==> src/rtl/blink_scheduler.sv <==
// rtl/blink_scheduler.sv - debounced start/stop burst blink scheduler with three speed modes

module blink_scheduler_debounce #(
  parameter int DEBOUNCE_CYCLES = 20000
) (
  input  logic clk,
  input  logic reset,
  input  logic raw,
  output logic press
);

  localparam int CW = (DEBOUNCE_CYCLES > 1) ? $clog2(DEBOUNCE_CYCLES) : 1;
  localparam logic [CW-1:0] LAST = CW'(DEBOUNCE_CYCLES - 1);

  logic          sync1;
  logic          sync2;
  logic          level;
  logic [CW-1:0] stable_cnt;

  // The counter only advances while the synchronized input disagrees with the
  // accepted level; one agreeing cycle starts the interval over.
  always_ff @(posedge clk or negedge reset) begin
    if (!reset) begin
      sync1      <= 1'b0;
      sync2      <= 1'b0;
      level      <= 1'b0;
      stable_cnt <= '0;
      press      <= 1'b0;
    end else begin
      sync1 <= raw;
      sync2 <= sync1;
      press <= 1'b0;
      if (sync2 != level) begin
        if (stable_cnt == LAST) begin
          level      <= sync2;
          stable_cnt <= '0;
          press      <= sync2;
        end else begin
          stable_cnt <= stable_cnt + CW'(1);
        end
      end else begin
        stable_cnt <= '0;
      end
    end
  end

endmodule

module blink_scheduler #(
  parameter logic [21:0] LOW0            = 22'h1406F4,
  parameter logic [21:0] LOW1            = 22'h0D59F8,
  parameter logic [21:0] LOW2            = 22'h06ACFC,
  parameter int          BURST           = 3,
  parameter int          DEBOUNCE_CYCLES = 20000
) (
  input  logic       clk,
  input  logic       reset,
  input  logic       speed_btn,
  input  logic       run_btn,
  output logic       led,
  output logic [2:0] mode,
  output logic       running,
  output logic       burst_done
);

  typedef enum logic [1:0] {
    ST_IDLE = 2'd0,
    ST_HIGH = 2'd1,
    ST_LOW  = 2'd2,
    ST_GAP  = 2'd3
  } state_t;

  state_t      state;
  state_t      state_next;
  logic        speed_press;
  logic        run_press;
  logic [2:0]  mode_next;
  logic [2:0]  blinks;
  logic [21:0] low_len;
  logic [22:0] high_len;
  logic [23:0] gap_len;
  logic [23:0] phase_cnt;
  logic [23:0] phase_len;
  logic [23:0] phase_len_next;
  logic        phase_last;
  logic        led_next;
  logic        burst_done_next;

  blink_scheduler_debounce #(.DEBOUNCE_CYCLES(DEBOUNCE_CYCLES)) u_speed_db (
    .clk   (clk),
    .reset (reset),
    .raw   (speed_btn),
    .press (speed_press)
  );

  blink_scheduler_debounce #(.DEBOUNCE_CYCLES(DEBOUNCE_CYCLES)) u_run_db (
    .clk   (clk),
    .reset (reset),
    .raw   (run_btn),
    .press (run_press)
  );

  // Durations come from the post-press mode so a simultaneous speed and run
  // press latches the new speed into the phase being entered.
  always_comb begin
    mode_next = speed_press ? {mode[1:0], mode[2]} : mode;
  end

  always_comb begin
    case (mode_next)
      3'b001:  low_len = LOW0;
      3'b010:  low_len = LOW1;
      default: low_len = LOW2;
    endcase
  end

  assign high_len   = {low_len, 1'b0};
  assign gap_len    = {low_len, 2'b00};
  assign phase_last = (phase_cnt == phase_len - 24'd1);

  always_ff @(posedge clk or negedge reset) begin
    if (!reset) begin
      state <= ST_IDLE;
    end else begin
      state <= state_next;
    end
  end

  always_comb begin
    state_next = state;
    case (state)
      ST_IDLE: if (run_press) state_next = ST_HIGH;
      ST_HIGH: if (phase_last) state_next = ST_LOW;
      ST_LOW: begin
        if (phase_last) state_next = (blinks > 3'd1) ? ST_HIGH : ST_GAP;
      end
      ST_GAP:  if (phase_last) state_next = ST_HIGH;
      default: state_next = ST_IDLE;
    endcase
    if (state != ST_IDLE && run_press) state_next = ST_IDLE;
  end

  always_comb begin
    led_next        = (state_next == ST_HIGH);
    burst_done_next = (state == ST_LOW) && (state_next == ST_GAP);
    case (state_next)
      ST_HIGH: phase_len_next = {1'b0, high_len};
      ST_LOW:  phase_len_next = {2'b00, low_len};
      ST_GAP:  phase_len_next = gap_len;
      default: phase_len_next = '0;
    endcase
  end

  assign running = (state != ST_IDLE);

  // No state ever transitions to itself, so any change of state is an entry.
  always_ff @(posedge clk or negedge reset) begin
    if (!reset) begin
      mode       <= 3'b100;
      phase_cnt  <= '0;
      phase_len  <= '0;
      blinks     <= '0;
      led        <= 1'b0;
      burst_done <= 1'b0;
    end else begin
      mode       <= mode_next;
      led        <= led_next;
      burst_done <= burst_done_next;
      if (state_next != state) begin
        phase_cnt <= '0;
        phase_len <= phase_len_next;
      end else if (state != ST_IDLE) begin
        phase_cnt <= phase_cnt + 24'd1;
      end
      if (state_next == ST_HIGH && (state == ST_IDLE || state == ST_GAP)) begin
        blinks <= 3'(BURST);
      end else if (state == ST_LOW && state_next == ST_HIGH) begin
        blinks <= blinks - 3'd1;
      end
    end
  end

endmodule

==> config.mk <==
export PLATFORM = ihp-sg13g2
export DESIGN_NAME = blink_scheduler
export DESIGN_NICKNAME = d
export VERILOG_FILES = /design/src/rtl/blink_scheduler.sv
export SDC_FILE = /design/constraint.sdc
export NUM_CORES = 1
export LEC_CHECK = 0
export BUFFER_PORTS_ARGS = -buffer_cell sg13g2_buf_2
export CAP_MARGIN = 40
export CELL_PAD_IN_SITES_DETAIL_PLACEMENT = 1
export CELL_PAD_IN_SITES_GLOBAL_PLACEMENT = 2
export CORE_MARGIN = 20
export CORE_UTILIZATION = 39
export CTS_CLUSTER_SIZE = 7
export DETAILED_ROUTE_END_ITERATION = 7
export PLACE_DENSITY = 0.79
export SYNTH_ARGS = -nofsm -noshare
export SYNTH_HDL_FRONTEND = slang
export SYNTH_SLANG_ARGS = --single-unit
==> constraint.sdc <==
create_clock -name clk -period 2 [get_ports clk]
set_input_delay 0.2 -clock clk [delete_from_list [all_inputs] [get_ports clk]]
set_output_delay 0.2 -clock clk [all_outputs]
set_load 0.03 [all_outputs]
After elaboration in Yosys (flattened, before gate mapping)

Cells that the tools add are included.

Input bits: 4
Output and inout bits: 6
Bits in registers: 96
Logic and storage cells: 70

Equal/unequal tests: 14
Reduce and logical (&&, ||, !) cells: 11
$add $sub $neg: 5
Multiplexer cells: 22
Order comparisons: 1

Operator list:

| cell                  | number |
|---|---|
| $pmux 23 s3           | 1 |
| $mux 15               | 4 |
| $mux 24               | 2 |
| $pmux 21 s2           | 1 |
| $add 15x1->15 const B | 2 |
| $eq 15x15->1 const B  | 2 |
| $add 24x1->24 const B | 1 |
| $eq 24x24->1          | 1 |
| $sub 24x1->24 const B | 1 |
| $mux 2                | 6 |
| $mux 3                | 3 |
| $eq 2x2->1 const B    | 4 |
| $pmux 2 s4            | 1 |
| $reduce_bool 2->1     | 3 |
| $eq 2x1->1 const B    | 2 |
| $logic_and 1x1->1     | 4 |
| $mux 1                | 4 |
| $reduce_and 2->1      | 2 |
| $eq 3x1->1 const B    | 1 |
| $eq 3x2->1 const B    | 1 |
| $gt 3x1->1 const B    | 1 |
| $sub 3x1->3 const B   | 1 |
| $logic_not 2->1       | 1 |
| $ne 1x1->1            | 2 |
| other kinds (2)       | 2 |

Logic depth before layout (Yosys ltp)

Gate-level depths: netlist (run 1).

Depth after elaboration: 9
Mapped depth: 13
Gate-level depth less buffers: 9

Hierarchy

From an unflattened synthesis (run 1), not the netlist that was laid out.

Cell total of the unflattened synthesis: 607
Area total of the unflattened synthesis: 9561.4 um2

Modules (own cells, without submodules):

| module                   | seq. area each (um2) | area an instance (um2) | cells an instance | times used |
|---|---|---|---|---|
| blink_scheduler          | 2498.4               | 6299.1                 | 433               | 1 |
| blink_scheduler_debounce | 930.8                | 1631.1                 | 87                | 2 |

Least setup slack after synthesis (run 1)

OpenSTA, ideal clock, no wires.

Path type: register to register
Start point: register phase_len[2]
End point: register phase_len[13]
Slack: 0.095 ns
Data required time: 1.884 ns
Arrival time: 1.790 ns
Buffers on the path: 3
Period minus slack after synthesis: 1.905 ns
Setup time: 0.116 ns
Stages on the path, launching flop included: 13
Cells stage by stage: dfrbpq_1 -> buf_8 -> or3_1 -> buf_1 -> nor2_1 -> mux2_1 -> nor4_1 -> nand4_1 -> nor4_2 -> a21o_2 -> buf_8 -> and3_1 -> or3_1

Longest elaborated chain between the ends: 7

Ends and longest elaborated chain:

| what                                     | line          | text |
|---|---|---|
| from (decl)                              | 83            | `logic [23:0] phase_len;` |
| from (signal assigned)                   | 171           | `phase_len <= phase_len_next;` |
| $sub 24x1->24 (*)                        | 119           | `assign phase_last = (phase_cnt == phase_len - 24'd1);` |
| $eq 24x24->1 (*)                         | 119           |  |
| $mux 2, on equally long branches         | 137, 133, 135 |  |
| $pmux 2 s4 (*)                           | 131           | `case (state)` |
| $mux 2 (*)                               | 140           | `if (state != ST_IDLE && run_press) state_next = ST_IDLE;` |
| $eq 2x2->1 or $eq 2x1->1 (tied branches) | 146           | `case (state_next)` |
| $pmux 23 s3                              | 146           |  |

Mark *: on every way between the ends. The rest lies on a longest branch, timed or not.
A chain may end at the register's enable or synchronous reset.

Worst setup path in the final report (run 1)

Start point: register phase_len[5]
End point: register phase_len[13]

Longest elaborated chain between the ends: 7

Ends and longest elaborated chain:

| what                             | line          | text |
|---|---|---|
| $sub 24x1->24 (*)                | 119           |  |
| $eq 24x24->1 (*)                 | 119           |  |
| $mux 2, on equally long branches | 137, 133, 135 |  |
| $pmux 2 s4 (*)                   | 131           |  |
| $mux 2 (*)                       | 140           |  |
| $eq 2x1->1 (*)                   | n/a           |  |
| net led_next                     | 86            | `logic led_next;` |
| $pmux 23 s3 (*)                  | 146           |  |

The timed path passes the listed nets; every way through them passes the cells marked *.

==> results.py, run 1 <==
metrics = {
    "status": {
        "status": "finished with violations",
        "violations": "max-fanout violations, negative setup slack",
    },
    "finish": {
        "syn2layout_area_growth_pct": 17.8,
        "num_antenna_cells": 0,
        "drive_gt1_frac": 0.167,
        "fin_nets": 668,
        "stdcell_count": 669,
    },
    "floorplanning": {
        "dieArea_um2": 37700,
        "tap_cells": 0,
        "die_x_um": 194,
        "core_area_um2": 23300,
        "rows": 40,
        "start_util": 0.398,
        "die_y_um": 194,
        "io_pins": 10,
    },
    "drt": {
        "vias_per_cell": 6.28,
        "ant_nets": 0,
        "dr.pass1.iters": 4,
        "dr.first_iter.drc_count": 220,
        "wl_per_cell_um": 27.6,
        "drc": 0,
        "wl_mm": 18.5,
        "dr_total_vias": 4203,
    },
    "yosys": {
        "synth-seq-area-share": 0.470,
        "synth.top_cell.area_share": 0.470,
        "ys.flop_type": "dfrbpq_1",
        "syn_inst": 575,
        "synthTopCellsByArea": "dfrbpq_1, xnor2_1, nor2_1",
        "synth_seq_cells": 89,
        "syn-cell-area_um2": 9280,
        "synth_nets": 579,
        "ys_top_cells_by_count": "dfrbpq_1, nor2_1, nand2_1",
        "synth.most_common_cell": "dfrbpq_1",
        "ys_warn_count": 1,
        "synth_cell_types": 35,
        "yosysTopAreaCell": "dfrbpq_1",
        "avgSynthCellArea_um2": 16.1,
    },
    "setup_path": {
        "r2r-end": "phase_len[13]",
        "critical_path_class": "flip-flop to flip-flop",
        "arrival_ns": 2.25,
        "reg2reg_depth": 12,
        "timing.reg2reg.setup_slack_ns": -0.07,
        "critical_path_buf_inv_count": 3,
        "reg2reg_from": "phase_len[5]",
        "required_ns": 2.18,
        "path_cells": "nor4_2 -> buf_2 -> nand4_1 -> mux2_2 -> nor3_2 -> nand3_1 -> buf_1 -> nor3_2 -> buf_2 -> mux2_2 -> and3_1 -> or3_1",
        "cpPeakStageDelay_ns": 0.23,
        "cp.depth": 12,
        "crit_path_top_delay_cell": "mux2_2",
        "crit_path_end_kind": "flip-flop",
        "start_kind": "flip-flop",
        "cpLargestDelayFamily": "simple AND/OR/NAND/NOR gates",
        "critPathMaxFanout": 5,
    },
    "sta": {
        "slew_violations": 0,
        "worst_pin_slew_ns": 0.283,
        "holdWs_ns": 0.111,
        "period_minus_slack_ns": 2.07,
        "hold_violations": 0,
        "layout_setup_ws_ns": -0.0702,
        "setup_viol": 39,
        "slew_headroom": 0.887,
        "min_period_over_period": 1.04,
        "rsz0062_at_grt": "true",
        "max_freq_mhz": 483,
        "drv_fanout": 1,
        "skew_ns": 0.0112,
    },
    "cts": {
        "cts.sink_count": 89,
        "cts.clk_slew.worst_paths_ns": 0.03,
        "tritoncts": "done",
        "clockRootBuffer": "buf_8",
        "cts_buffer_depth": 2,
        "htreeDepth": 4,
        "cts_buffers": 17,
        "insertion_delay_ns": 0.30,
    },
    "power_and_ir_drop": {
        "power.density_nw_per_um2": 389,
        "p_int_uw": 3640,
        "leakagePower_uw": 0.771,
        "p_sw_frac": 0.144,
        "power.switching_uw": 611,
        "seq_power_share": 0.570,
        "power_frac_comb": 0.013,
        "irDropWorstVdd_mv": 3.34,
        "p_clk_frac": 0.417,
    },
    "worst_hold_path": {
        "hp-class": "input port to asynchronous set/reset pin",
    },
    "grt": {
        "antenna_found_initial": 0,
        "grt-ovfl-total": 0,
        "grt_pass1_vias": 4367,
        "grt_usage": 0.0676,
        "grt_pass1_wl_mm": 29.0,
        "grt_start_max_net_pins": 17,
    },
    "run": {
        "max-cap-violations": 0,
    },
    "placement": {
        "gp_congestion": 0.468,
        "dpl.hpwl_mm": 13.8,
        "port_buffers": 9,
        "placed_cells": 616,
    },
}
timing repair:
item / CTS / global route
hold endpoints to repair: 2 / 0
setup buffers: 14 / 13
setup endpoints to repair: 29 / 41
pin swaps: 13 / 32
gates resized for setup: 10 / 61
gates cloned: 0 / 0
hold buffers: 2 / 0
final cells by class:
class	instances	area (um^2)
fill	1585	12400
inverter	34	187
clock buffer	17	749
clock inverter	7	38.1
timing repair buffer	114	1180
sequential	89	4370
multi-input combinational	408	4420
power by group through the flow:
stage          combinational, uW  clock, uW  sequential (uW)
6_report                    53.3       1780             2430
5_1_grt                     59.9       1870             2430
4_1_cts                     55.0       1810             2430
3_5_place_dp                51.4          0             2450
3_3_place_gp                49.2          0             2450
2_1_floorplan               13.6          0             2450
sequential cells by signal (all words and copies together) (netlist names), 2 cells and up:
signal                 cells
blinks                     3
u_run_db.stable_cnt       15
state                      2
phase_len                 17
mode                       3
u_speed_db.stable_cnt     15
phase_cnt                 24
stage by stage:
step	power [uW]	utilization	cell area [um^2]	setup WS, ns	setup TNS (ns)
3_5_place_dp	2500	0.408	9510	-0.270	-2.60
3_3_place_gp	2500	0.408	9510	-0.228	-2.12
2_1_floorplan	2460	-	9280	0.0945	0
5_1_grt	4360	0.469	10900	-0.193	-5.02
6_report	4260	0.469	10900	-0.0702	-1.07
4_1_cts	4290	0.451	10500	0.00446	0
worst max path at each step:
| stage | endpoint | from | slack, ns |
|---|---|---|---|
| 6_report | phase_len[13] | phase_len[5] | -0.07 |
| 4_1_cts | phase_len[13] | phase_len[20] | 0.004 |
| 2_1_floorplan | phase_len[13] | phase_len[2] | 0.09 |
| 3_3_place_gp | phase_len[10] | phase_len[17] | -0.23 |
| 3_5_place_dp | phase_len[10] | phase_len[17] | -0.27 |
| 5_1_grt | phase_len[22] | phase_len[5] | -0.19 |
layout by cell type (no fill, tap or decap), types with 4 or more instances in the layout:
cell type and n:
dfrbpq_2 4, xnor2_1 43, a21oi_2 7, xor2_1 29, buf_2 25, and4_1 6, and2_1 12, or2_1 6
nor3_1 14, a21oi_1 13, or3_1 5, a22oi_1 7, nand2_1 42, and3_1 6, nor2_1 62, buf_1 69
dfrbpq_1 85, mux2_1 6, nand3_1 25, nor4_1 9, nand4_1 14, nor3_2 6, nor4_2 7, inv_1 40
a21o_1 9, a221oi_1 6, buf_16 17, nand2b_1 11, o21ai_1 29, buf_8 15, nor2_2 21
logic make-up after synthesis:
| kind of cell | synth area share |
|---|---|
| XOR/XNOR | 0.113 |
| multiplexers | 0.0158 |
| flip-flops | 0.470 |
| AND/OR/NAND/NOR | 0.249 |
| AO/OA/AOI/OAI | 0.0799 |
| buffers and inverters | 0.0725 |
routing by layer:
metal,wire length (um),track usage,share of wire,vias to the layer above
Metal2,10700,0.182,0.58,1978
Metal4,293,0.000597,0.016,0
Metal3,7440,0.0976,0.40,43
Metal5,0,0,0,-
Metal1,-,-,-,2182
No activity file was read; power rests on OpenSTA's default activity.
==> run 2: changes to the inputs <==
--- a/config.mk
+++ b/config.mk
@@ -10,10 +10,13 @@
 export CELL_PAD_IN_SITES_DETAIL_PLACEMENT = 1
 export CELL_PAD_IN_SITES_GLOBAL_PLACEMENT = 2
 export CORE_MARGIN = 20
-export CORE_UTILIZATION = 39
+export CORE_UTILIZATION = 38
 export CTS_CLUSTER_SIZE = 7
 export DETAILED_ROUTE_END_ITERATION = 7
-export PLACE_DENSITY = 0.79
+export PLACE_DENSITY = 0.77
+export RECOVER_POWER = 100
+export REMOVE_ABC_BUFFERS = 1
 export SYNTH_ARGS = -nofsm -noshare
 export SYNTH_HDL_FRONTEND = slang
+export SYNTH_HIERARCHICAL = 1
 export SYNTH_SLANG_ARGS = --single-unit
==> run 2 against run 1 <==
  * The run still ends with max-fanout violations, negative setup slack unresolved
  * Sequential share of layout area fell by 0.063 points
  * Power barely moved
  * Via count rose by 5.9%
  * Wire length rose by 1.5%
  * Setup slack improved by 0.046 ns
  * Sequential cell count did not move
  * Sequential power barely moved
  * Die area rose by 4.5%
  * Largest cell class unchanged
==> results.py, run 2 <==
metrics = {
    "finish": {
        "fillers": 1716,
        "fin_nets": 701,
        "largest_reg_flops": 24,
        "top_register": "phase_cnt",
        "num_antenna_cells": 0,
        "syn2layout_area_growth_pct": 14.5,
        "drive_gt1_frac": 0.0940,
        "layout_common_cells": "nor2_1, dfrbpq_1, buf_1",
        "final_area_um2": 10900,
        "final_util": 0.446,
        "reg_top3": "phase_cnt: 24 flops, phase_len: 17 flops",
        "layout_commonest_cell": "nor2_1",
    },
    "floorplanning": {
        "core_area_um2": 24500,
        "io_pins": 10,
        "rows": 41,
        "tap_cells": 0,
        "die_x_um": 199,
        "start_util": 0.390,
        "dieArea_um2": 39500,
        "die_y_um": 199,
    },
    "drt": {
        "dr_total_vias": 4449,
        "dr.pass1.iters": 4,
        "dr.first_iter.drc_count": 167,
        "wl_per_cell_um": 26.7,
        "drc": 0,
        "ant_nets": 0,
        "vias_per_cell": 6.34,
        "wl_mm": 18.7,
    },
    "sta": {
        "slew_violations": 0,
        "skew_ns": 0.00603,
        "holdWs_ns": 0.193,
        "max_freq_mhz": 494,
        "hold_violations": 0,
        "worst_pin_slew_ns": 0.409,
        "layout_setup_ws_ns": -0.0244,
        "slew_headroom": 0.837,
        "period_minus_slack_ns": 2.02,
        "setup_viol": 3,
        "drv_fanout": 1,
        "rsz0062_at_grt": "true",
        "min_period_over_period": 1.01,
        "finalSetupTns_ns": -0.0367,
    },
    "yosys": {
        "synth.most_common_cell": "nor2_1",
        "synth.top_cell.area_share": 0.456,
        "avgSynthCellArea_um2": 15.8,
        "syn_inst": 607,
        "synth-seq-area-share": 0.456,
        "ys_top_cells_by_count": "nor2_1, dfrbpq_1, xnor2_1",
        "synthTopCellsByArea": "dfrbpq_1, xnor2_1, nor2_1",
        "syn-cell-area_um2": 9560,
        "ys_warn_count": 5,
        "synth_seq_cells": 89,
        "yosysTopAreaCell": "dfrbpq_1",
        "ys.flop_type": "dfrbpq_1",
        "synth_cell_types": 34,
    },
    "grt": {
        "grt_pass1_vias": 4658,
        "grt.metal3_usage": 0.0961,
        "antenna_found_initial": 0,
        "grt_use_metal4": 0.00113,
        "grt_pass1_wl_mm": 29.8,
        "grtUsagemetal2": 0.170,
        "grt_usage": 0.0647,
        "top_usage_layer": "Metal2",
        "grt-ovfl-total": 0,
        "grt_start_max_net_pins": 17,
    },
    "cts": {
        "clockRootBuffer": "buf_8",
        "tritoncts": "done",
        "cts_buffers": 17,
        "cts.sink_count": 89,
        "cts_buffer_depth": 2,
        "htreeDepth": 4,
        "insertion_delay_ns": 0.30,
        "cts.clk_slew.worst_paths_ns": 0.03,
    },
    "worst_hold_path": {
        "hold_depth": 0,
        "hp-class": "flip-flop to flip-flop",
        "worst_hold_path.endpoint": "u_run_db/sync2",
        "holdCritStartpoint": "u_run_db/sync1",
    },
    "run": {
        "max-cap-violations": 0,
    },
    "setup_path": {
        "required_ns": 2.17,
        "critical_path_class": "flip-flop to flip-flop",
        "start_kind": "flip-flop",
        "critPathMaxFanout": 4,
        "reg2reg_from": "phase_len[3]",
        "arrival_ns": 2.19,
        "crit_path_end_kind": "flip-flop",
        "r2r-end": "phase_len[17]",
        "timing.reg2reg.setup_slack_ns": -0.02,
        "reg2reg_depth": 13,
    },
    "placement": {
        "gp_congestion": 0.464,
        "dpl.hpwl_mm": 14.2,
        "place_area_um2": 9840,
        "port_buffers": 9,
    },
    "status": {
        "violations": "max-fanout violations, negative setup slack",
        "status": "finished with violations",
    },
    "power_and_ir_drop": {
        "leakagePower_uw": 0.839,
        "power_uw": 4260,
        "power.density_nw_per_um2": 389,
        "irDropWorstVdd_mv": 9.95,
    },
}
==> run 2: changes by cell type after synthesis, sizes merged, moves of 7 or more <==
cell,previous run,this run
nor2,83,91
xor2,29,22
nor2b,2,11
a22oi,7,14
nor4,16,25
nor3,20,28
==> run 2: stage by stage <==
step / worst slack, ns / instances
6_report: -0.0244 / 702
2_1_floorplan: -0.192 / 567
4_1_cts: 0.00502 / 686
5_1_grt: -0.160 / 702
3_3_place_gp: -0.0632 / 658
3_5_place_dp: -0.120 / 658
==> run 2: worst max path at each step <==
stage                        startpoint       endpoint  slack (ns)  cells after the start
final                      phase_len[3]  phase_len[17]       -0.02                     13
after global routing       phase_len[5]  phase_len[17]       -0.16                     15
after CTS                 phase_len[10]  phase_len[11]       0.005                     12
after detailed placement   phase_len[2]  phase_len[21]       -0.12                     12
after global placement     phase_len[2]  phase_len[12]       -0.06                     10
after floorplan            phase_len[2]  phase_len[22]       -0.19                      9
==> run 2: cells by family after synthesis <==
group           after synthesis  share of synthesized area
compound gates               78                     0.0840
simple gates                288                      0.272
mux                          11                     0.0211
flops                        89                      0.456
xor+xnor                     68                      0.103
buf+inv                      73                     0.0638
==> run 2: worst max-delay path, cell delays in order, from the launching register on <==
cell and delay (ns):
dfrbpq_1 0.18, nor4_2 0.16, nand4_1 0.14, buf_2 0.13
nor3_2 0.08, mux2_1 0.19, or3_1 0.21, nor3_2 0.15
buf_2 0.13, a21o_1 0.14, buf_2 0.09, o21ai_1 0.08
buf_2 0.12, a22oi_1 0.08
==> run 2: final cells by class <==
| class | instances | area (um^2) | share of cell area |
|---|---|---|---|
| Timing Repair Buffer | 111 | 954 | 0.0872 |
| Multi-Input combinational cell | 445 | 4660 | 0.426 |
| Sequential cell | 89 | 4370 | 0.399 |
| Clock buffer | 17 | 749 | 0.0684 |
| Clock inverter | 7 | 38.1 | 0.00348 |
| Inverter | 33 | 180 | 0.0164 |
==> run 2: timing repair <==
action,4_1_cts,5_1_grt
endpoints found under the setup margin,45,47
hold buffers,2,0
endpoints found under the hold margin,2,0
setup buffers,2,19
pin swaps,2,26
resized for setup,4,29
==> run 2: routing by layer <==
layer   vias to the layer above  part of all wire  wire, um
Metal1                     2319                 -         -
Metal2                     2053              0.58     10800
Metal3                       77              0.40      7550
Metal4                        0             0.021       400
Metal5                        -                 0         0
==> run 2: report_power, final <==
group,total (uW),internal [uW],switching (uW)
Clock,1780,1210,567
Combinational,52.5,16.3,36.2
Sequential,2430,2420,7.87
==> run 3: changes to the inputs <==
--- a/config.mk
+++ b/config.mk
@@ -13,6 +13,7 @@
 export CORE_UTILIZATION = 38
 export CTS_CLUSTER_SIZE = 7
 export DETAILED_ROUTE_END_ITERATION = 7
+export MAX_ROUTING_LAYER = Metal4
 export PLACE_DENSITY = 0.77
 export RECOVER_POWER = 100
 export REMOVE_ABC_BUFFERS = 1
==> run 3 against run 2 <==
  * The run still ends with max-fanout violations, negative setup slack unresolved
  * Largest power group unchanged
  * Final cell count unchanged
  * Hold slack is essentially flat
  * Setup slack worse by 0.0026 ns
  * Clock power barely moved
  * Highest routed layer unchanged
  * Power about the same
==> results.py, run 3 (synthesized netlist as in run 2, its figures left out) <==
metrics = {
    "status": {
        "status": "finished with violations",
        "violations": "max-fanout violations, negative setup slack",
    },
    "setup_path": {
        "critical_path_buf_inv_count": 4,
        "crit_path_top_delay_cell": "or3_1",
        "cpLargestDelayFamily": "simple AND/OR/NAND/NOR gates",
        "required_ns": 2.17,
        "crit_path_end_kind": "flip-flop",
        "arrival_ns": 2.19,
        "critical_path_class": "flip-flop to flip-flop",
        "cpPeakStageDelay_ns": 0.21,
        "critPathMaxFanout": 4,
        "start_kind": "flip-flop",
        "crit_top_cell": "buf_2",
        "path_cells": "nor4_2 -> nand4_1 -> buf_2 -> nor3_2 -> mux2_1 -> or3_1 -> nor3_2 -> buf_2 -> a21o_1 -> buf_2 -> o21ai_1 -> buf_2 -> a22oi_1",
    },
    "finish": {
        "fin_nets": 701,
        "num_antenna_cells": 0,
        "multi_input_area_um2": 4660,
        "layout_commonest_cell": "nor2_1",
        "fillers": 1719,
        "regArea_um2": 4370,
        "reg_top3": "phase_cnt: 24 flops, phase_len: 17 flops",
        "drive_gt1_frac": 0.0940,
        "final_area_um2": 10900,
        "largest_reg_flops": 24,
        "top_register": "phase_cnt",
        "syn2layout_area_growth_pct": 14.5,
        "layout_common_cells": "nor2_1, dfrbpq_1, buf_1",
        "final_util": 0.446,
    },
    "placement": {
        "place_area_um2": 9840,
        "dpl.hpwl_mm": 14.2,
        "port_buffers": 9,
        "gp_congestion": 0.568,
        "dp_slack_ns": -0.120,
    },
    "sta": {
        "min_period_over_period": 1.01,
        "period_minus_slack_ns": 2.03,
        "setup_viol": 3,
        "max_freq_mhz": 493,
        "skew_ns": 0.00592,
        "slew_violations": 0,
        "layout_setup_ws_ns": -0.0270,
        "slew_headroom": 0.830,
        "hold_violations": 0,
        "rsz0062_at_grt": "true",
        "drv_fanout": 1,
        "worst_pin_slew_ns": 0.425,
    },
    "drt": {
        "wl_per_cell_um": 26.8,
        "vias_per_cell": 6.40,
        "dr.first_iter.drc_count": 157,
        "dr_total_vias": 4491,
        "dr.pass1.iters": 4,
        "wl_mm": 18.8,
        "drc": 0,
        "ant_nets": 0,
    },
    "grt": {
        "grtUsagemetal2": 0.170,
        "grt_pass1_wl_mm": 29.9,
        "grt.metal3_usage": 0.0964,
        "grt_use_metal4": 0.00113,
        "grt_usage": 0.0898,
        "grt_pass1_vias": 4691,
        "top_usage_layer": "Metal2",
        "grt_start_max_net_pins": 17,
        "antenna_found_initial": 0,
        "grt-ovfl-total": 0,
    },
    "worst_hold_path": {
        "hp-class": "flip-flop to flip-flop",
    },
    "cts": {
        "cts_buffer_depth": 2,
        "tritoncts": "done",
        "clockRootBuffer": "buf_8",
        "cts.sink_count": 89,
        "cts.clk_slew.worst_paths_ns": 0.03,
        "insertion_delay_ns": 0.30,
        "htreeDepth": 4,
        "cts_buffers": 17,
    },
    "floorplanning": {
        "dieArea_um2": 39500,
        "rows": 41,
        "core_area_um2": 24500,
        "io_pins": 10,
        "die_y_um": 199,
        "die_x_um": 199,
        "start_util": 0.390,
        "tap_cells": 0,
    },
    "power_and_ir_drop": {
        "leakagePower_uw": 0.839,
        "power.density_nw_per_um2": 389,
        "irDropWorstVdd_mv": 9.95,
    },
    "run": {
        "max-cap-violations": 0,
    },
}
-- run 3: cell count changes in the layout (fill, tap and decap cells not counted) --
cell	delta
buf_4	-1
buf_2	+1
-- run 3: worst register-to-register path: cells and delay by family, from the launching register on --
kind / cells / stage delay [ns]
muxes: 1 / 0.19
DFF: 1 / 0.18
AOI/OAI and AO/OA: 3 / 0.30
buffers and inverters: 4 / 0.49
and+or+nand+nor: 5 / 0.75
-- run 3: layer usage --
layer | share of wire | wire [um] | vias up
Metal3 | 0.41 | 7630 | 100
Metal2 | 0.57 | 10700 | 2073
Metal5 | 0 | 0 | -
Metal1 | - | - | 2318
Metal4 | 0.025 | 464 | 0
-- run 3: stage by stage --
| step | TNS, ns | power (uW) | hold WS [ns] | instances |
|---|---|---|---|---|
| after floorplan | -2.49 | 2460 | 0.184 | 567 |
| after global placement | -0.877 | 2500 | 0.186 | 658 |
| after detailed placement | -2.97 | 2500 | 0.185 | 658 |
| after CTS | 0 | 4290 | 0.195 | 686 |
| after global routing | -2.59 | 4370 | 0.198 | 702 |
| final | -0.0552 | 4250 | 0.193 | 702 |
-- run 3: final cells by class --
| type | count | share of cell area |
|---|---|---|
| Clock buffer | 17 | 0.0685 |
| Clock inverter | 7 | 0.00348 |
| Inverter | 33 | 0.0164 |
| Multi-Input combinational cell | 445 | 0.426 |
| Sequential cell | 89 | 0.399 |
| Timing Repair Buffer | 111 | 0.0867 |
-- run 3: power breakdown --
group	total [uW]	switching, uW	internal, uW
clock	1770	565	1210
combinational	52.4	36.1	16.3
sequential	2430	7.89	2420
total	4250	609	3640
-- run 3: worst paths after layout --
| kind | slack [ns] | end | cells past startpoint | startpoint |
|---|---|---|---|---|
| min | 0.19 | u_run_db/sync2 | 0 | u_run_db/sync1 |
| min reg2reg | 0.19 | u_run_db/sync2 | 0 | u_run_db/sync1 |
| min in group asynchronous | 0.33 | u_run_db/stable_cnt[5] | 2 | reset |
| max in group asynchronous | 1.16 | phase_len[2] | 4 | reset |
| max | -0.03 | phase_len[17] | 13 | phase_len[3] |
| max reg2reg | -0.03 | phase_len[17] | 13 | phase_len[3] |
-- run 3: what timing repair did --
item | in CTS | in global routing
hold buffers | 2 | 0
pin swaps | 2 | 26
setup buffers | 2 | 19
endpoints found under the hold margin | 2 | 0
resized for setup | 4 | 28
endpoints found under the setup margin | 45 | 47
